`src/rtl/twotrafficlights_pkg.sv`:
```
// rtl/twotrafficlights_pkg.sv - shared types and helpers for the two-light monitor
// Contents:
//   light_t      3-bit {red,amber,green} light encoding plus the four legal aspects
//   err_code_t   violation codes reported by the monitor
//   chk_state_t  per-light checker state
//   is_legal     1 when a sample is one of the four legal aspects
//   next_aspect  the aspect that legally follows a given aspect
//   to_state     legal aspect -> checker state
//   state_aspect checker state -> aspect it remembers
package twotrafficlights_pkg;

   typedef logic [2:0] light_t;

   localparam light_t RED     = 3'b100;
   localparam light_t RED_AMB = 3'b110;
   localparam light_t GREEN   = 3'b001;
   localparam light_t AMBER   = 3'b010;

   typedef enum logic [2:0] {
      NONE      = 3'd0,
      ILLEGAL   = 3'd1,
      CONFLICT  = 3'd2,
      BAD_TRANS = 3'd3,
      STUCK     = 3'd4
   } err_code_t;

   typedef enum logic [2:0] {
      ST_UNSEEN  = 3'd0,
      ST_RED     = 3'd1,
      ST_RED_AMB = 3'd2,
      ST_GREEN   = 3'd3,
      ST_AMBER   = 3'd4
   } chk_state_t;

   function automatic logic is_legal(input light_t l);
      return (l == RED) || (l == RED_AMB) || (l == GREEN) || (l == AMBER);
   endfunction

   function automatic light_t next_aspect(input light_t l);
      light_t n;
      case (l)
         RED:     n = RED_AMB;
         RED_AMB: n = GREEN;
         GREEN:   n = AMBER;
         AMBER:   n = RED;
         default: n = RED;
      endcase
      return n;
   endfunction

   function automatic chk_state_t to_state(input light_t l);
      chk_state_t s;
      case (l)
         RED:     s = ST_RED;
         RED_AMB: s = ST_RED_AMB;
         GREEN:   s = ST_GREEN;
         AMBER:   s = ST_AMBER;
         default: s = ST_UNSEEN;
      endcase
      return s;
   endfunction

   // ST_UNSEEN maps to an encoding that never matches a legal sample.
   function automatic light_t state_aspect(input chk_state_t s);
      light_t l;
      case (s)
         ST_RED:     l = RED;
         ST_RED_AMB: l = RED_AMB;
         ST_GREEN:   l = GREEN;
         ST_AMBER:   l = AMBER;
         default:    l = 3'b000;
      endcase
      return l;
   endfunction

endpackage

```
`src/rtl/twotrafficlights_monitor_light_seq_checker.sv`:
```
// rtl/twotrafficlights_monitor_light_seq_checker.sv - sequence and dwell checker for one light
// Ports:
//   clk        clock, state on rising edge
//   rst        asynchronous active-high reset, returns checker to ST_UNSEEN
//   light      current {red,amber,green} sample
//   is_red     current sample is exactly RED
//   illegal    current sample is not a legal aspect
//   bad_trans  legal sample that is neither a hold nor the next aspect
//   stuck      this sample extends a hold to MAX_DWELL+1 samples or beyond
//   completed  this sample closes an AMBER->RED transition
// Violation and completion flags are combinational views of the current
// sample; the top registers them on the same edge the sample is taken.
module light_seq_checker
   import twotrafficlights_pkg::*;
#(
   parameter int MAX_DWELL = 16
) (
   input  logic       clk,
   input  logic       rst,
   input  logic [2:0] light,
   output logic       is_red,
   output logic       illegal,
   output logic       bad_trans,
   output logic       stuck,
   output logic       completed
);

   localparam int DW_W = $clog2(MAX_DWELL + 1);
   localparam logic [DW_W-1:0] DW_MAX = DW_W'(MAX_DWELL);
   localparam logic [DW_W-1:0] DW_LIM = DW_W'(MAX_DWELL + 1);
   localparam logic [DW_W-1:0] DW_ONE = DW_W'(1);

   chk_state_t      state;
   logic [DW_W-1:0] dwell;

   light_t cur;
   logic   seen;
   logic   legal;
   logic   same;
   logic   advance;

   assign cur     = state_aspect(state);
   assign seen    = (state != ST_UNSEEN);
   assign legal   = is_legal(light);
   assign same    = seen && (light == cur);
   assign advance = seen && (light == next_aspect(cur));

   assign is_red    = (light == RED);
   assign illegal   = !legal;
   assign bad_trans = legal && seen && !same && !advance;
   // dwell already counts MAX_DWELL samples, so one more hold is one too many
   assign stuck     = legal && same && (dwell >= DW_MAX);
   assign completed = legal && seen && (cur == AMBER) && (light == RED);

   // An illegal sample leaves state and dwell untouched. A bad transition
   // resynchronises to the new aspect so later checks stay meaningful.
   always_ff @(posedge clk or posedge rst) begin
      if (rst) begin
         state <= ST_UNSEEN;
         dwell <= '0;
      end else if (legal) begin
         state <= to_state(light);
         if (same) begin
            if (dwell != DW_LIM)
               dwell <= dwell + DW_ONE;
         end else begin
            dwell <= DW_ONE;
         end
      end
   end

endmodule

```
`src/rtl/twotrafficlights_monitor.sv`:
```
// rtl/twotrafficlights_monitor.sv - passive checker on the two-light controller outputs
// Ports:
//   clk          clock, all state on rising edge
//   rst          asynchronous active-high reset
//   lightsA      light A sample {red,amber,green}
//   lightsB      light B sample, same encoding
//   err          sticky, a violation has been captured
//   err_code     code of the first violation (err_code_t)
//   err_light    0 = light A, 1 = light B (0 for CONFLICT)
//   err_time     cycle_count value when the violation was sampled
//   cycle_count  samples since reset, saturating
//   phases_done  completed red->red cycles of A plus B, saturating
module twotrafficlights_monitor
   import twotrafficlights_pkg::*;
#(
   parameter int MAX_DWELL = 16,
   parameter int CNT_W     = 16,
   parameter int PH_W      = 8
) (
   input  logic             clk,
   input  logic             rst,
   input  logic [2:0]       lightsA,
   input  logic [2:0]       lightsB,
   output logic             err,
   output logic [2:0]       err_code,
   output logic             err_light,
   output logic [CNT_W-1:0] err_time,
   output logic [CNT_W-1:0] cycle_count,
   output logic [PH_W-1:0]  phases_done
);

   logic a_red, a_ill, a_bad, a_stuck, a_cmp;
   logic b_red, b_ill, b_bad, b_stuck, b_cmp;
   logic conflict;

   light_seq_checker #(.MAX_DWELL(MAX_DWELL)) u_chk_a (
      .clk       (clk),
      .rst       (rst),
      .light     (lightsA),
      .is_red    (a_red),
      .illegal   (a_ill),
      .bad_trans (a_bad),
      .stuck     (a_stuck),
      .completed (a_cmp)
   );

   light_seq_checker #(.MAX_DWELL(MAX_DWELL)) u_chk_b (
      .clk       (clk),
      .rst       (rst),
      .light     (lightsB),
      .is_red    (b_red),
      .illegal   (b_ill),
      .bad_trans (b_bad),
      .stuck     (b_stuck),
      .completed (b_cmp)
   );

   // At least one light must show plain RED on every sample.
   assign conflict = !a_red && !b_red;

   logic      v_hit;
   err_code_t v_code;
   logic      v_light;

   // Fixed priority: ILLEGAL > CONFLICT > BAD_TRANS > STUCK, A before B.
   always_comb begin
      v_hit   = 1'b1;
      v_code  = NONE;
      v_light = 1'b0;
      if (a_ill) begin
         v_code = ILLEGAL;
      end else if (b_ill) begin
         v_code  = ILLEGAL;
         v_light = 1'b1;
      end else if (conflict) begin
         v_code = CONFLICT;
      end else if (a_bad) begin
         v_code = BAD_TRANS;
      end else if (b_bad) begin
         v_code  = BAD_TRANS;
         v_light = 1'b1;
      end else if (a_stuck) begin
         v_code = STUCK;
      end else if (b_stuck) begin
         v_code  = STUCK;
         v_light = 1'b1;
      end else begin
         v_hit = 1'b0;
      end
   end

   // One extra bit catches the carry when adding up to two completions.
   logic [PH_W:0] ph_sum;
   assign ph_sum = {1'b0, phases_done} + (PH_W+1)'(a_cmp) + (PH_W+1)'(b_cmp);

   always_ff @(posedge clk or posedge rst) begin
      if (rst) begin
         err         <= 1'b0;
         err_code    <= NONE;
         err_light   <= 1'b0;
         err_time    <= '0;
         cycle_count <= '0;
         phases_done <= '0;
      end else begin
         if (cycle_count != {CNT_W{1'b1}})
            cycle_count <= cycle_count + CNT_W'(1);

         if (ph_sum[PH_W])
            phases_done <= {PH_W{1'b1}};
         else
            phases_done <= ph_sum[PH_W-1:0];

         // First violation wins; capture fields are frozen afterwards.
         if (!err && v_hit) begin
            err       <= 1'b1;
            err_code  <= v_code;
            err_light <= v_light;
            err_time  <= cycle_count;
         end
      end
   end

endmodule

```
`config.mk`:
```
export PLATFORM = ihp-sg13g2
export DESIGN_NAME = twotrafficlights_monitor
export DESIGN_NICKNAME = d
export VERILOG_FILES = /design/src/rtl/twotrafficlights_pkg.sv /design/src/rtl/twotrafficlights_monitor_light_seq_checker.sv /design/src/rtl/twotrafficlights_monitor.sv
export SDC_FILE = /design/constraint.sdc
export NUM_CORES = 1
export LEC_CHECK = 0
export ABC_AREA = 1
export BUFFER_PORTS_ARGS = -buffer_cell sg13g2_buf_2
export CAP_MARGIN = 0
export CORE_ASPECT_RATIO = 0.8
export CORE_UTILIZATION = 51
export CTS_CLUSTER_DIAMETER = 60
export DETAILED_ROUTE_END_ITERATION = 10
export GPL_TIMING_DRIVEN = 0
export PLACE_DENSITY = 0.77
export SETUP_SLACK_MARGIN = 0.1
export SYNTH_ARGS = -nofsm -noshare
export SYNTH_HDL_FRONTEND = slang
export SYNTH_SLANG_ARGS = --single-unit
```
`constraint.sdc`:
```
create_clock -name clk -period 1.6 [get_ports clk]
set_input_delay 0.16 -clock clk [delete_from_list [all_inputs] [get_ports clk]]
set_output_delay 0.16 -clock clk [all_outputs]
set_load 0.01 [all_outputs]
```
`ihp-sg13g2_excerpts/config.mk`:
```
# From ihp-sg13g2/config.mk (excerpt)
# The design's config.mk overrides what is set with ?=.
export DONT_USE_CELLS += \
sg13g2_lgcp_1 \
sg13g2_sighold \
sg13g2_slgcp_1 \
sg13g2_dfrbp_2
export MIN_ROUTING_LAYER    ?= Metal2
export MAX_ROUTING_LAYER    ?= Metal5
```
`ihp-sg13g2_excerpts/tech.lef`:
```
# From ihp-sg13g2/lef/sg13g2_tech.lef (excerpt)
LAYER Metal1
  TYPE ROUTING ;
  DIRECTION HORIZONTAL ;
  PITCH 0.42 ;
  WIDTH 0.16 ;
END Metal1
LAYER Metal2
  TYPE ROUTING ;
  DIRECTION VERTICAL ;
  PITCH 0.48 ;
  WIDTH 0.20 ;
END Metal2
LAYER Metal3
  TYPE ROUTING ;
  DIRECTION HORIZONTAL ;
  PITCH 0.42 ;
  WIDTH 0.20 ;
END Metal3
LAYER Metal4
  TYPE ROUTING ;
  DIRECTION VERTICAL ;
  PITCH 0.48 ;
  WIDTH 0.20 ;
END Metal4
LAYER Metal5
  TYPE ROUTING ;
  DIRECTION HORIZONTAL ;
  PITCH 0.42 ;
  WIDTH 0.20 ;
END Metal5
# From ihp-sg13g2/lef/sg13g2_stdcell.lef (excerpt)
SITE CoreSite
  CLASS CORE ;
  SIZE 0.48 BY 3.78 ;
END CoreSite
```
`ihp-sg13g2_excerpts/setRC.tcl`:
```
# From ihp-sg13g2/setRC.tcl (excerpt)
# Resistance in kohm and capacitance in pF, per um of wire. Final timing uses extracted values instead.
set_layer_rc -layer Metal2 -resistance 2.53519E-03 -capacitance 1.69121E-04
set_layer_rc -layer Metal3 -resistance 1.54329E-03 -capacitance 1.82832E-04
set_layer_rc -layer Metal4 -resistance 6.31424E-04 -capacitance 1.66454E-04
set_layer_rc -layer Metal5 -resistance 6.84051E-04 -capacitance 8.57431E-05
set_wire_rc -signal -resistance 2.07259E-03 -capacitance 1.73072E-04
set_wire_rc -clock -resistance 2.48603E-03 -capacitance 1.44812E-04
```
`ihp-sg13g2_excerpts/cells.lib`:
```
/* An excerpt, not the whole library; the values are those that the flow read. Cells: for some kinds
   of gate, the type with the most instances after synthesis of the first run. Some cells of the
   worst setup path after layout of the first run are included. Some of that path's arcs have their
   delay table, in full. Other cells, attributes and tables are omitted. */
/* ihp-sg13g2/lib/sg13g2_stdcell_typ_1p20V_25C.lib */
library (sg13g2_stdcell_typ_1p20V_25C) {
  delay_model : table_lookup;
  capacitive_load_unit (1,pf);
  leakage_power_unit : "1pW";
  time_unit : "1ns";
  voltage_unit : "1V";
  nom_temperature : 25;
  nom_voltage : 1.2;
  operating_conditions (sg13g2_stdcell_typ_1p20V_25C) {
    process : 1;
    temperature : 25;
    voltage : 1.2;
  }
  lu_table_template (TIMING_DELAY_7x7ds1) {
    variable_1 : input_net_transition;
    variable_2 : total_output_net_capacitance;
  }
  cell (sg13g2_buf_2) {
    area : 9.072;
    pin (X) {
      direction : "output";
      function : "A";
      timing () {
        related_pin : "A";
        timing_sense : positive_unate;
        timing_type : combinational;
        cell_fall (TIMING_DELAY_7x7ds1) {
          index_1 ("0.0186, 0.0966, 0.174, 0.3294, 0.6408, 1.263, 2.5074");
          index_2 ("0.001, 0.0468, 0.078, 0.1296, 0.216, 0.36, 0.6");
          values ( \
            "0.0610477, 0.122568, 0.157706, 0.215185, 0.311077, 0.470558, 0.736255", \
            "0.0973287, 0.160149, 0.195372, 0.252816, 0.348678, 0.508213, 0.773823", \
            "0.121182, 0.185907, 0.221283, 0.278717, 0.374545, 0.533945, 0.799671", \
            "0.154834, 0.224317, 0.259635, 0.317004, 0.4127, 0.572011, 0.837483", \
            "0.200369, 0.278554, 0.314848, 0.371552, 0.466412, 0.625818, 0.890958", \
            "0.25536, 0.348347, 0.386094, 0.442896, 0.537948, 0.696205, 0.961124", \
            "0.323575, 0.436744, 0.478766, 0.539276, 0.635419, 0.794093, 1.05872" \
          );
        }
      }
    }
    pin (A) {
      direction : "input";
      capacitance : 0.00261926;
    }
  }
  cell (sg13g2_dfrbpq_1) {
    area : 48.9888;
    cell_leakage_power : 510.516;
    pin (Q) {
      direction : "output";
      function : "IQ";
    }
    pin (CLK) {
      direction : "input";
      capacitance : 0.00276968;
    }
    pin (D) {
      direction : "input";
      capacitance : 0.00141962;
    }
    pin (RESET_B) {
      direction : "input";
      capacitance : 0.00508666;
    }
    ff (IQ,IQN) {
      clear : "RESET_B'";
      clocked_on : "CLK";
      next_state : "D";
    }
  }
  cell (sg13g2_inv_1) {
    area : 5.4432;
    cell_leakage_power : 63.0032;
    pin (Y) {
      direction : "output";
      function : "!(A)";
    }
    pin (A) {
      direction : "input";
      capacitance : 0.00286745;
    }
  }
  cell (sg13g2_nand2_1) {
    area : 7.2576;
    cell_leakage_power : 81.2456;
    pin (Y) {
      direction : "output";
      function : "!(A*B)";
    }
    pin (A) {
      direction : "input";
      capacitance : 0.00288593;
    }
    pin (B) {
      direction : "input";
      capacitance : 0.00297812;
    }
  }
  cell (sg13g2_nand3_1) {
    area : 9.072;
    pin (Y) {
      direction : "output";
      function : "!(A*B*C)";
      timing () {
        related_pin : "B";
        timing_sense : negative_unate;
        timing_type : combinational;
        cell_fall (TIMING_DELAY_7x7ds1) {
          index_1 ("0.0186, 0.0966, 0.174, 0.3294, 0.6408, 1.263, 2.5074");
          index_2 ("0.001, 0.0234, 0.039, 0.0648, 0.108, 0.18, 0.3");
          values ( \
            "0.0533148, 0.188643, 0.281644, 0.435409, 0.692412, 1.12095, 1.83511", \
            "0.0793009, 0.223065, 0.316535, 0.470481, 0.727995, 1.15692, 1.87092", \
            "0.0964369, 0.254611, 0.349713, 0.504202, 0.761771, 1.19054, 1.9057", \
            "0.119542, 0.308527, 0.411013, 0.569884, 0.82877, 1.25777, 1.97299", \
            "0.151558, 0.395689, 0.514605, 0.689952, 0.960926, 1.39386, 2.10871", \
            "0.19783, 0.52577, 0.675432, 0.886294, 1.19177, 1.65365, 2.38264", \
            "0.268195, 0.709684, 0.911292, 1.18024, 1.55747, 2.09096, 2.88425" \
          );
        }
      }
    }
    pin (A) {
      direction : "input";
      capacitance : 0.00287977;
    }
    pin (B) {
      direction : "input";
      capacitance : 0.00300949;
    }
    pin (C) {
      direction : "input";
      capacitance : 0.00297917;
    }
  }
  cell (sg13g2_xnor2_1) {
    area : 14.5152;
    pin (Y) {
      direction : "output";
      function : "!(A^B)";
      timing () {
        related_pin : "B";
        timing_sense : non_unate;
        timing_type : combinational;
        cell_rise (TIMING_DELAY_7x7ds1) {
          index_1 ("0.0186, 0.0966, 0.174, 0.3294, 0.6408, 1.263, 2.5074");
          index_2 ("0.001, 0.0234, 0.039, 0.0648, 0.108, 0.18, 0.3");
          values ( \
            "0.04714, 0.18021, 0.270233, 0.418857, 0.667403, 1.08137, 1.77114", \
            "0.0754391, 0.216223, 0.306536, 0.455278, 0.70431, 1.11826, 1.80917", \
            "0.0931871, 0.250497, 0.341779, 0.490536, 0.739384, 1.15429, 1.84316", \
            "0.117208, 0.310498, 0.410206, 0.56315, 0.812356, 1.22616, 1.91621", \
            "0.149833, 0.402467, 0.524303, 0.697577, 0.959387, 1.37655, 2.06584", \
            "0.191337, 0.52849, 0.685582, 0.903255, 1.20989, 1.66133, 2.36013", \
            "0.243792, 0.692733, 0.905899, 1.19166, 1.58563, 2.13011, 2.91259" \
          );
        }
      }
    }
    pin (A) {
      direction : "input";
      capacitance : 0.00562179;
    }
    pin (B) {
      direction : "input";
      capacitance : 0.00508831;
    }
  }
}
```
### Yosys cells after proc, flatten, opt, wreduce, memory -nomap -nowiden

Cells that the tools add are included.

* output and inout bits: 45
* latch bits: 0
* input bits: 8
* memories kept: 0
* ROM bits: 0
* bits in writable memories: 0
* flip-flop bits (word level): 61
* word-level logic and storage cells: 118

* shift-type cells: 0
* div/mod/pow operators: 0
* order comparisons: 2
* multipliers: 0
* multiplexer cells: 31
* reduce and logical (&&, ||, !) cells: 37
* equality and inequality tests: 33
* bitwise operators: 0
* $add $sub $neg: 5

Operators by type and width (count)
* $pmux 3 s4: 4
* $eq 3x3->1 const B: 10
* $eq 3x2->1 const B: 8
* $mux 3: 7
* $logic_and 1x1->1: 20
* $mux 5: 4
* $eq 3x1->1 const B: 6
* $pmux 3 s3: 2
* $add 16x1->16 const B: 1
* $ne 16x16->1 const B: 1
* $mux 1: 13
* $eq 3x3->1: 4
* $add 5x1->5 const B: 2
* $ge 5x5->1 const B: 2
* $ne 5x5->1 const B: 2
* $add 8x1->9: 1
* $add 9x1->9: 1
* $mux 8: 1
* $logic_not 1->1: 7
* $logic_or 1x1->1: 6
* $reduce_bool 3->1: 2
* $ne 2x2->1 const B: 2
* $reduce_and 2->1: 2

### Logic depth before layout (Yosys ltp)

Gate-level depths: netlist of the first run.

* word-level depth: 14
* gate-level depth with buffers: 16
* depth with buffers taken out: 15

### Hierarchy

From an unflattened synthesis of the first run, not the netlist that was laid out.

* cell total of the unflattened synthesis: 368
* area total of the unflattened synthesis: 5755.2 um^2

By module, submodules not included
* twotrafficlights_monitor: area an instance 3590.7 um^2, seq. area each 2204.5 um^2, times used 1, cells each 190
* light_seq_checker (u_chk_a): area an instance 1095.9 um^2, seq. area each 391.9 um^2, times used 1, cells each 90
* light_seq_checker (u_chk_b): area an instance 1068.7 um^2, seq. area each 391.9 um^2, times used 1, cells each 88

### Worst setup path after synthesis of the first run

OpenSTA, ideal clock, no wires.

* kind: register to register
* start: reg cycle_count[0]
* end: reg cycle_count[0]
* setup time: 120 ps
* buffers on the path: 2
* data required time: 1480 ps
* setup slack: 43 ps
* stages on the path, launching flop included: 11
* arrival time: 1437 ps
* clock period less this slack: 1557 ps
* cells stage by stage: dfrbpq_1 > nand3_1 > nor2_2 > nand4_1 > nor3_2 > nand4_1 > nor3_2 > nand3_1 > buf_4 > buf_16 > nand2_2

* cells in the longest elaborated chain, start to end: 1
* elaborated cells on any way between the ends: 2
* classes of those cells: add/sub: 1; eq/ne: 1

RTL lines
* start, declared: line twotrafficlights_monitor.sv:28 `output logic [CNT_W-1:0] cycle_count,`
* start signal, assigned: line twotrafficlights_monitor.sv:106 `cycle_count <= cycle_count + CNT_W'(1);`
* $add 16x1->16 or $ne 16x16->1 (tied branches): line twotrafficlights_monitor.sv:106, twotrafficlights_monitor.sv:105

Parallel ways exist; a longest one is shown, timed or not.
A chain may end at the register's enable or synchronous reset.

### Worst setup path in the final report of the first run

* start: reg cycle_count[2]
* end: reg cycle_count[3]

Same word-level chain as after synthesis.

### Use of the excerpt's cells after synthesis of the first run

Instances and area
* nand2_1: count 98, area of all instances 711.2 um^2
* dfrbpq_1: count 61, area of all instances 2988.3 um^2
* nand3_1: count 54, area of all instances 489.9 um^2
* inv_1: count 39, area of all instances 212.3 um^2
* xnor2_1: count 27, area of all instances 391.9 um^2
* buf_2: count 2, area of all instances 18.1 um^2
* other types (20): count 95, area of all instances 967.0 um^2
* all cells: count 376, area of all instances 5778.8 um^2

### Worst setup path after layout of the first run, arc by arc

Loads are pin plus wire capacitance. Wire resistance can move a delay away from a plain table lookup.

* kind: register to register
* launch clock arrival: 0.3216 ns

Arc by arc
* dfrbpq_2: pins CLK->Q, transitions rise->rise, wire delay to the input 0.0000 ns, input slew 0.0309 ns, load capacitance 0.0163 pF, cell delay 0.1973 ns, output arrival 0.5188 ns
* nand3_1: pins B->Y, transitions rise->fall, wire delay to the input 0.0003 ns, input slew 0.0460 ns, load capacitance 0.0116 pF, cell delay 0.1278 ns, output arrival 0.6469 ns
* buf_1: pins A->X, transitions fall->fall, wire delay to the input 0.0002 ns, input slew 0.1172 ns, load capacitance 0.0030 pF, cell delay 0.0959 ns, output arrival 0.7430 ns
* buf_1: pins A->X, transitions fall->fall, wire delay to the input 0.0000 ns, input slew 0.0232 ns, load capacitance 0.0046 pF, cell delay 0.0635 ns, output arrival 0.8064 ns
* buf_2: pins A->X, transitions fall->fall, wire delay to the input 0.0000 ns, input slew 0.0241 ns, load capacitance 0.0069 pF, cell delay 0.0715 ns, output arrival 0.8780 ns
* buf_2: pins A->X, transitions fall->fall, wire delay to the input 0.0001 ns, input slew 0.0239 ns, load capacitance 0.0090 pF, cell delay 0.0743 ns, output arrival 0.9524 ns
* buf_1: pins A->X, transitions fall->fall, wire delay to the input 0.0002 ns, input slew 0.0266 ns, load capacitance 0.0040 pF, cell delay 0.0636 ns, output arrival 1.0162 ns
* buf_1: pins A->X, transitions fall->fall, wire delay to the input 0.0000 ns, input slew 0.0228 ns, load capacitance 0.0052 pF, cell delay 0.0649 ns, output arrival 1.0811 ns
* buf_1: pins A->X, transitions fall->fall, wire delay to the input 0.0001 ns, input slew 0.0259 ns, load capacitance 0.0080 pF, cell delay 0.0731 ns, output arrival 1.1542 ns
* buf_1: pins A->X, transitions fall->fall, wire delay to the input 0.0002 ns, input slew 0.0340 ns, load capacitance 0.0105 pF, cell delay 0.0826 ns, output arrival 1.2369 ns
* buf_2: pins A->X, transitions fall->fall, wire delay to the input 0.0002 ns, input slew 0.0414 ns, load capacitance 0.0116 pF, cell delay 0.0859 ns, output arrival 1.3231 ns
* buf_2: pins A->X, transitions fall->fall, wire delay to the input 0.0002 ns, input slew 0.0307 ns, load capacitance 0.0075 pF, cell delay 0.0754 ns, output arrival 1.3987 ns
* buf_1: pins A->X, transitions fall->fall, wire delay to the input 0.0001 ns, input slew 0.0249 ns, load capacitance 0.0046 pF, cell delay 0.0642 ns, output arrival 1.4630 ns
* buf_1: pins A->X, transitions fall->fall, wire delay to the input 0.0000 ns, input slew 0.0242 ns, load capacitance 0.0031 pF, cell delay 0.0603 ns, output arrival 1.5234 ns
* buf_1: pins A->X, transitions fall->fall, wire delay to the input 0.0000 ns, input slew 0.0202 ns, load capacitance 0.0052 pF, cell delay 0.0638 ns, output arrival 1.5872 ns
* buf_2: pins A->X, transitions fall->fall, wire delay to the input 0.0000 ns, input slew 0.0257 ns, load capacitance 0.0098 pF, cell delay 0.0762 ns, output arrival 1.6634 ns
* buf_2: pins A->X, transitions fall->fall, wire delay to the input 0.0002 ns, input slew 0.0278 ns, load capacitance 0.0102 pF, cell delay 0.0776 ns, output arrival 1.7412 ns
* buf_1: pins A->X, transitions fall->fall, wire delay to the input 0.0002 ns, input slew 0.0283 ns, load capacitance 0.0044 pF, cell delay 0.0653 ns, output arrival 1.8067 ns
* buf_1: pins A->X, transitions fall->fall, wire delay to the input 0.0000 ns, input slew 0.0238 ns, load capacitance 0.0074 pF, cell delay 0.0708 ns, output arrival 1.8775 ns
* xnor2_1: pins B->Y, transitions fall->rise, wire delay to the input 0.0001 ns, input slew 0.0322 ns, load capacitance 0.0108 pF, cell delay 0.1110 ns, output arrival 1.9886 ns
* nand2_2: pins B->Y, transitions rise->fall, wire delay to the input 0.0002 ns, input slew 0.1171 ns, load capacitance 0.0017 pF, cell delay 0.0627 ns, output arrival 2.0515 ns

* arrival time: 2.0515 ns
* data required time: 1.8093 ns
* setup slack: -0.2422 ns

==> out/qor.txt, run 1 <==
WL Metal3 -> 5.37 mm
Metal4 Wirelength -> 922 um
Status -> complete, but fails checks
Die H -> 130 um
CTS tree -> done
Seq/Total Area, Yosys -> 0.517
Failing checks -> max-fanout violations, negative setup slack
DIE WIDTH -> 154 um
Worst skew pair latency -> 0.32 ns
H-Tree Depth -> 4
CTS buffer count -> 17
Initial antenna violation count -> 0
Largest net degree at the start of global routing -> 17
Port bufs -> 52
Worst Path Required -> 1.81 ns
Fin cells -> 557
Seq cells post-synth -> 61
Gr usage total -> 0.0834
Synth-to-Final Area Change -> 41.0%
Sink Count -> 61
Setup TNS Final -> -1.87 ns
Minimum clock period -> 1.84 ns
Yosys warning count -> 1
First-pass DRT Iterations -> 4
CTS max path bufs -> 2
Crit path kind -> reg2reg
Max_cap viols -> 0
Cell row count -> 24
RSZ-0062 raised after global routing -> true
Fin crit share -> 1.15
Vias in the first global route -> 3075
Reg area -> 3000 um2
CTS Root Cell -> buf_4
Setup crit end kind -> flip-flop
Relative slew margins -> 0.888
Max Freq -> 543 MHz
Global placement routability congestion -> 0.494
N_taps -> 0
GRT overflow -> 0
Share of cells above drive strength 1 -> 0.321
Largest fanout on the critical path -> 2
Max-fanout violation count -> 1
Netlist cell types -> 26
# placed instances -> 446
Critical Path Source Type -> flip-flop
Post-route ant nets -> 0
Beginning of the critical path -> cycle_count[2]
Worst EP arrival -> 2.05 ns
Endpoints failing setup -> 17
Multi-input gate area -> 2610 um2
Initial detailed-routing violation count -> 259
Syn avg cell area -> 15.4 um2
Tightest Hold Check Type -> in2reg
WL final -> 13.7 mm
Fin Hold WS -> 0.0262 ns
Post-layout util -> 0.757
Pleak -> 0.237 uW
Io pins -> 53
Fin worst setup slack -> -0.242 ns
Wl on Metal2 -> 7.37 mm
Worst vdd ir -> 0.00462 V
Worst slew pin tran -> 0.282 ns
NumNets Final -> 564
PwrDens -> 466 nW/um2
Initial Util -> 0.537
First-pass GRT wire length -> 19.2 mm
Avg WL per Cell -> 24.6 um
Min-delay src -> lightsB[2]
Max Used Layer -> Metal5
Vias per cell -> 5.81
Syn Nets -> 384
Reg clk slew, reported paths -> 0.03 ns
Final max-slew violation count -> 0
Die area -> 20100 um2
Final Skew -> 0.00446 ns
Synth Instances -> 376
Core Box Area -> 10800 um2
Syn Std Cell Area -> 5780 um2
Worst reg2reg startpoint -> cycle_count[2]
Drc violations -> 0
Ant. Diodes -> 0
Hold Vio Cnt, Final -> 0
Vias -> 3234
HPWL Detailed -> 7.92 mm
Fill cell count -> 446
[placed cells by master (no fill, tap or decap), drive strengths merged]
cell / synthesis / routed
or2: 2 / 2
xnor2: 27 / 27
nor3: 6 / 6
xor2: 6 / 6
dfrbpq: 61 / 61
a22oi: 1 / 1
nor2: 22 / 22
nand3: 54 / 54
and2: 1 / 1
nor2b: 2 / 2
nand4: 2 / 2
buf: 9 / 187
o21ai: 19 / 19
nand2b: 6 / 6
nand2: 110 / 110
a21oi: 6 / 6
nor4: 2 / 2
inv: 39 / 42
a21o: 1 / 1
[path summary, 6_finish.rpt]
kind	endpoint	slack, ns	cells after the start
worst max-delay path	cycle_count[3]	-0.24	20
worst min-delay path	u_chk_b.state[2]	0.03	2
worst max register to register	cycle_count[3]	-0.24	20
worst min register to register	err_time[12]	0.29	2
max in group asynchronous	cycle_count[4]	0.81	5
min in group asynchronous	u_chk_b.dwell[3]	0.24	3
[report_power, final]
part,total [uW],internal (uW),switching (uW)
sequential,2190,2150,44.0
clock,1190,756,435
combinational,411,176,235
total,3800,3080,713
[registers in the layout (all words and copies together), names as in the netlist]
signal and flops:
err_time 16, cycle_count 16, err 1, u_chk_a.dwell 5
err_light 1, u_chk_b.dwell 5, u_chk_b.state 3, u_chk_a.state 3
err_code 3, phases_done 8
[routing by layer]
| layer | vias up | track usage |
|---|---|---|
| Metal5 | - | 0 |
| Metal2 | 1488 | 0.216 |
| Metal3 | 123 | 0.128 |
| Metal1 | 1621 | - |
| Metal4 | 2 | 0 |
[what timing repair did]
item / in CTS / in global routing
setup buffers: 67 / 24
hold buffers: 0 / 0
resized for setup: 45 / 75
endpoints found under the setup margin: 54 / 53
pin swaps: 17 / 42
[cells in the mapped netlist (all sizes together)]
library cell    n  area share
nor4            2      0.0038
nand3          54       0.085
nand2         110        0.15
xnor2          27       0.068
nor2           22       0.031
o21ai          19       0.030
a21oi           6      0.0094
nand2b          6       0.010
a22oi           1      0.0019
xor2            6       0.015
nand4           2      0.0038
buf             9       0.021
and2            1      0.0016
or2             2      0.0031
nor2b           2      0.0031
dfrbpq         61        0.52
a21o            1      0.0022
inv            39       0.037
nor3            6       0.012
[area by class of cell]
cell class              count  area share
flip-flops and latches     61       0.369
multi-input cells         267       0.320
repair buffers            161       0.204
clock buffers              17      0.0481
plain buffers               9      0.0294
inverters                  39      0.0272
clock inverters             3     0.00200
[metrics by stage]
| step | power (uW) | instance area [um2] | setup slack, ns |
|---|---|---|---|
| after floorplan | 2420 | 5780 | 0.0434 |
| after global placement | 2510 | 6250 | -0.313 |
| after detailed placement | 2520 | 6380 | -0.478 |
| after CTS | 3750 | 7490 | 0.0104 |
| after global routing | 3930 | 8150 | -0.336 |
| final | 3800 | 8150 | -0.242 |
[critical path, stage by stage, from the launching register on]
cell and delay (ns):
dfrbpq_2 0.20, nand3_1 0.13, buf_1 0.10, buf_1 0.06
buf_2 0.07, buf_2 0.07, buf_1 0.06, buf_1 0.06
buf_1 0.07, buf_1 0.08, buf_2 0.09, buf_2 0.08
buf_1 0.06, buf_1 0.06, buf_1 0.06, buf_2 0.08
buf_2 0.08, buf_1 0.07, buf_1 0.07, xnor2_1 0.11
nand2_2 0.06
[cell families after synthesis]
logic type / after synthesis / share of synthesized area
compound gates: 27 / 0.0433
flops: 61 / 0.517
buf+inv: 48 / 0.0578
simple gates: 207 / 0.299
xor+xnor: 33 / 0.0829
Power figures use the tool's default switching activity.
==> run 2: changes to the inputs <==
--- a/config.mk
+++ b/config.mk
@@ -9,11 +9,12 @@
 export BUFFER_PORTS_ARGS = -buffer_cell sg13g2_buf_2
 export CAP_MARGIN = 0
 export CORE_ASPECT_RATIO = 0.8
-export CORE_UTILIZATION = 51
+export CORE_UTILIZATION = 53
+export CTS_BUF_LIST = sg13g2_buf_4 sg13g2_buf_8
 export CTS_CLUSTER_DIAMETER = 60
 export DETAILED_ROUTE_END_ITERATION = 10
 export GPL_TIMING_DRIVEN = 0
-export PLACE_DENSITY = 0.77
+export PLACE_DENSITY = 0.8
 export SETUP_SLACK_MARGIN = 0.1
 export SYNTH_ARGS = -nofsm -noshare
 export SYNTH_HDL_FRONTEND = slang
==> run 2 against run 1 <==
- the run still ends with max-fanout violations, negative setup slack unresolved
- via count is essentially flat
- maximum frequency grew 6.1%
- sequential share of layout area grew 1.2 points
- die area shrank 2.8%
- setup slack gained 0.11 ns
- register-to-register slack gained 0.11 ns
- first-iteration DRC count shrank 5.8%
- final area shrank 3.2%
- global-route usage grew 0.41 points
- critical path depth shrank 1
- clock power is essentially flat
- worst hold slack gained 0.018 ns
==> out/qor.txt, run 2 (same netlist as run 1, synthesis figures left out) <==
Status -> complete, but fails checks
Failing checks -> max-fanout violations, negative setup slack
Vias in the first global route -> 3049
Pleak -> 0.240 uW
N_taps -> 0
Share of cells above drive strength 1 -> 0.328
Synth-to-Final Area Change -> 36.4%
CTS max path bufs -> 2
Initial antenna violation count -> 0
Tightest Hold Check Type -> in2reg
Worst slew pin tran -> 0.242 ns
GRT overflow -> 0
Io pins -> 53
Pwr Total -> 3760 uW
CTS buffer count -> 17
First-pass GRT wire length -> 19.1 mm
Switch share -> 0.183
Initial Util -> 0.548
Minimum clock period -> 1.74 ns
Fin Hold WS -> 0.0445 ns
Max_cap viols -> 0
Die H -> 128 um
WL final -> 13.3 mm
HPWL Detailed -> 8.03 mm
Sequential power share -> 0.584
Post-route ant nets -> 0
Final Skew -> 0.00750 ns
Worst slack, placed -> -0.548 ns
Biggest regs -> cycle_count x16, err_time x16, phases_done x8
Most frequent cells in the layout -> buf_1, buf_2, nand2_1, nand2_2
Vias per cell -> 5.91
Initial detailed-routing violation count -> 244
Sink Count -> 61
Sw Pwr -> 690 uW
Ant. Diodes -> 0
Worst skew pair latency -> 0.33 ns
PwrDens -> 477 nW/um2
RSZ-0062 raised after global routing -> true
Worst EP arrival -> 1.95 ns
Fin worst setup slack -> -0.137 ns
Core Box Area -> 10500 um2
Fin crit share -> 1.09
Avg WL per Cell -> 24.2 um
Clk pwr share -> 0.314
Worst vdd ir -> 0.0116 V
Gr usage total -> 0.0875
Vias -> 3237
Critical Path Source Type -> flip-flop
Hold Vio Cnt, Final -> 0
Port bufs -> 52
Largest net degree at the start of global routing -> 17
Max Freq -> 576 MHz
NumNets Final -> 555
Global placement routability congestion -> 0.511
Cell row count -> 24
Relative slew margins -> 0.904
Drc violations -> 0
DIE WIDTH -> 152 um
H-Tree Depth -> 4
CTS Root Cell -> buf_4
Setup crit end kind -> flip-flop
Max-fanout violation count -> 1
Final max-slew violation count -> 0
Reg clk slew, reported paths -> 0.03 ns
Largest fanout on the critical path -> 3
Crit path kind -> reg2reg
Endpoints failing setup -> 34
Die area -> 19500 um2
Part of the power in combinational logic -> 0.102
First-pass DRT Iterations -> 4
Worst Path Required -> 1.81 ns
CTS tree -> done
Int Power -> 3070 uW
Commonest non-fill, non-tap cell in the layout -> buf_1
-- run 2: cell count changes in the layout (fill, tap and decap cells not counted), moves of 4 or more --
cell,change
nand2_1,-16
nand2_2,+16
buf_16,-5
nor2_1,+4
nor2_2,-4
-- run 2: final cells by class --
cell class,count,area [um2]
Buffer,9,169
Clock inverter,3,16.3
Inverter,39,223
Multi-Input combinational cell,267,2650
Timing Repair Buffer,152,1440
Fill cell,413,2650
Sequential cell,61,3000
Clock buffer,17,392
-- run 2: final timing paths --
check	startpoint	endpoint	slack, ns	cells after the start
max	u_chk_a.state[1]	err_light	-0.14	19
min reg2reg	err_time[15]	err_time[15]	0.30	2
min in group asynchronous	rst	err_light	0.29	3
max in group asynchronous	rst	err_time[8]	0.73	5
max reg2reg	u_chk_a.state[1]	err_light	-0.14	19
min	lightsB[1]	u_chk_b.state[2]	0.04	3
-- run 2: worst max-delay path, cell delays in order (launching register included) --
cell and delay [ns]:
dfrbpq_2 0.20, inv_2 0.03, nor2_2 0.07, buf_1 0.10
xnor2_1 0.09, nand2_1 0.05, nor2_1 0.09, nor2_1 0.08
a21oi_2 0.09, buf_1 0.08, buf_1 0.08, buf_1 0.10
buf_1 0.08, buf_1 0.06, buf_1 0.07, buf_2 0.08
nand2_1 0.05, a21oi_1 0.09, nand2_1 0.09, nand2_1 0.04
-- run 2: power by group through the flow --
stage / sequential, uW / combinational, uW / clock, uW
after global routing: 2210 / 427 / 1270
final: 2200 / 384 / 1180
after CTS: 2190 / 350 / 1200
after floorplan: 2210 / 208 / 0
after global placement: 2210 / 295 / 0
after detailed placement: 2210 / 312 / 0
-- run 2: per-stage QoR --
stage               utilization  setup TNS (ns)  cells  instance area [um2]
floorplan                     -               0    376                 5780
global placement          0.593          -20.20    428                 6250
detailed placement        0.606          -10.90    446                 6380
CTS                       0.705               0    531                 7420
global route              0.748           -5.63    548                 7880
finish                    0.748           -1.86    548                 7880
-- run 2: repair_timing --
| item | CTS | global route |
|---|---|---|
| hold endpoints to repair | 1 | 0 |
| pin swaps | 16 | 24 |
| setup buffers | 64 | 17 |
| hold buffers | 1 | 0 |
| gates resized for setup | 37 | 70 |
| endpoints found under the setup margin | 53 | 55 |
-- run 2: metal layers --
| metal | share of wire | track usage | routed length [um] |
|---|---|---|---|
| Metal4 | 0.074 | 0.00395 | 984 |
| Metal3 | 0.41 | 0.128 | 5390 |
| Metal2 | 0.52 | 0.235 | 6840 |
| Metal5 | 0.0038 | 0 | 50 |
==> run 3: changes to the inputs <==
--- a/config.mk
+++ b/config.mk
@@ -14,6 +14,7 @@
 export CTS_CLUSTER_DIAMETER = 60
 export DETAILED_ROUTE_END_ITERATION = 10
 export GPL_TIMING_DRIVEN = 0
+export HOLD_SLACK_MARGIN = 0.08
 export PLACE_DENSITY = 0.8
 export SETUP_SLACK_MARGIN = 0.1
 export SYNTH_ARGS = -nofsm -noshare
==> run 3 against run 2 <==
- the flow still finishes with violations (max-fanout violations, negative setup slack)
- via count is 3.9% lower
- sequential cell count stayed put
- count of clock-buffer cells in the layout stayed put
- routed wire length is 8.1% lower
- power is 0.25% higher
- setup slack better by 0.031 ns
- final area is 2.0% lower
- combinational power is 3% higher
- core utilization is 1.5 points lower
- sequential power hardly changed
==> out/qor.txt, run 3 (same netlist as run 1, synthesis figures left out) <==
Final max-slew violation count -> 0
Relative slew margins -> 0.900
Status -> complete, but fails checks
Worst slew pin tran -> 0.250 ns
Switch share -> 0.184
HPWL Detailed -> 8.03 mm
Initial antenna violation count -> 0
Largest net degree at the start of global routing -> 17
Commonest non-fill, non-tap cell in the layout -> buf_1
Sequential power share -> 0.582
Worst vdd ir -> 0.00943 V
Most frequent cells in the layout -> buf_1, nand2_1, buf_2
Pwr Total -> 3770 uW
Core Box Area -> 10500 um2
Hold Vio Cnt, Final -> 0
Fin cells -> 550
Biggest regs -> cycle_count x16, err_time x16, phases_done x8
Port bufs -> 52
Int Power -> 3080 uW
DIE WIDTH -> 152 um
Tightest Hold Check Type -> in2reg
Pleak -> 0.241 uW
Drc violations -> 0
Post-route ant nets -> 0
Ant. Diodes -> 0
H-Tree Depth -> 4
CTS tree -> done
# placed instances -> 446
Synth-to-Final Area Change -> 33.7%
N_taps -> 0
Reg clk slew, reported paths -> 0.03 ns
Sink Count -> 61
CTS Root Cell -> buf_4
Max_cap viols -> 0
CTS buffer count -> 17
Endpoints failing setup -> 21
First-pass GRT wire length -> 19.2 mm
Share of cells above drive strength 1 -> 0.275
Initial detailed-routing violation count -> 218
Sw Pwr -> 694 uW
Clk pwr share -> 0.313
Avg WL per Cell -> 22.2 um
Minimum clock period -> 1.71 ns
Die area -> 19500 um2
Max-fanout violation count -> 1
Critical Path Source Type -> flip-flop
Die H -> 128 um
WL final -> 12.2 mm
Worst EP arrival -> 1.92 ns
Crit path kind -> reg2reg
Max Freq -> 586 MHz
Fill cell count -> 435
Worst Path Required -> 1.81 ns
RSZ-0062 raised after global routing -> true
Placed inst area -> 6380 um2
First-pass DRT Iterations -> 4
Failing checks -> max-fanout violations, negative setup slack
Largest fanout on the critical path -> 2
Final Skew -> 0.00573 ns
FF-to-FF setup slack -> -0.11 ns
Gr usage total -> 0.0880
Fin crit share -> 1.07
Vias -> 3111
Fin worst setup slack -> -0.106 ns
PwrDens -> 488 nW/um2
GRT overflow -> 0
Global placement routability congestion -> 0.511
NumNets Final -> 557
Vias per cell -> 5.66
Final Instance Area -> 7730 um2
Setup TNS Final -> -0.652 ns
Worst slack, placed -> -0.548 ns
CTS max path bufs -> 2
Worst skew pair latency -> 0.33 ns
Part of the power in combinational logic -> 0.105
Cell row count -> 24
Vias in the first global route -> 3067
Setup crit end kind -> flip-flop
Io pins -> 53
Initial Util -> 0.548
## run 3: cell count changes in the layout (fill, tap and decap cells not counted), moves of 2 or more
cell           before  now
buf_16              5    2
dfrbpq_2            7    5
nor2_2             11   13
nand2_1            55   81
nor2_1             11    9
dlygate4sd3_1       1    5
buf_2              68   64
buf_8              22   20
buf_4               3    6
nand2_2            55   29
dfrbpq_1           54   56
buf_1              79   83
## run 3: layer usage
layer | wire [um] | vias to the layer above | GRT usage
Metal2 | 6460 | 1387 | 0.236
Metal3 | 5020 | 117 | 0.129
Metal1 | - | 1607 | -
Metal5 | 0 | - | 0
Metal4 | 708 | 0 | 0.00395
## run 3: repair_timing
item	CTS	global route
endpoints found under the hold margin	3	0
setup buffers	64	15
pin swaps	16	25
resized for setup	37	32
endpoints found under the setup margin	53	54
hold buffers	5	0
## run 3: cell type report
cell class	count	area, um2	share of cell area
inverter	39	225	0.0291
sequential	61	3000	0.388
buffer	9	122	0.0157
clock inverter	3	16.3	0.00211
timing repair buffer	154	1400	0.181
clock buffer	17	392	0.0507
multi-input combinational	267	2570	0.333
## run 3: critical path, cell delays in order, from the launching register on
cell and delay (ns):
dfrbpq_2 0.19, nand3_1 0.11, buf_1 0.10, buf_2 0.08
buf_2 0.07, buf_1 0.06, buf_1 0.06, buf_1 0.06
buf_1 0.06, buf_1 0.06, buf_1 0.07, buf_1 0.06
buf_1 0.06, buf_1 0.07, buf_1 0.06, buf_1 0.06
buf_1 0.06, buf_1 0.06, buf_2 0.07, xnor2_1 0.08
nand2_2 0.06
## run 3: final timing paths
check	endpoint	cells after the start	from
max	cycle_count[3]	20	cycle_count[0]
min	u_chk_b.state[1]	3	lightsB[0]
max reg2reg	cycle_count[3]	20	cycle_count[0]
min reg2reg	err_time[14]	2	err_time[14]
max in group asynchronous	err_time[8]	5	rst
min in group asynchronous	err_time[15]	3	rst
## run 3: metrics by stage
stage	utilization	hold slack, ns
2_1_floorplan	-	0.241
3_3_place_gp	0.593	0.286
3_5_place_dp	0.606	0.296
4_1_cts	0.711	0.0849
5_1_grt	0.733	0.0829
6_report	0.733	0.0937
## run 3: power groups by stage
stage                     Clock [uW]  Combinational [uW]  Sequential, uW
after floorplan                    0                 208            2210
after global placement             0                 295            2210
after detailed placement           0                 312            2210
after CTS                       1200                 357            2190
after global routing            1270                 439            2210
final                           1180                 396            2200
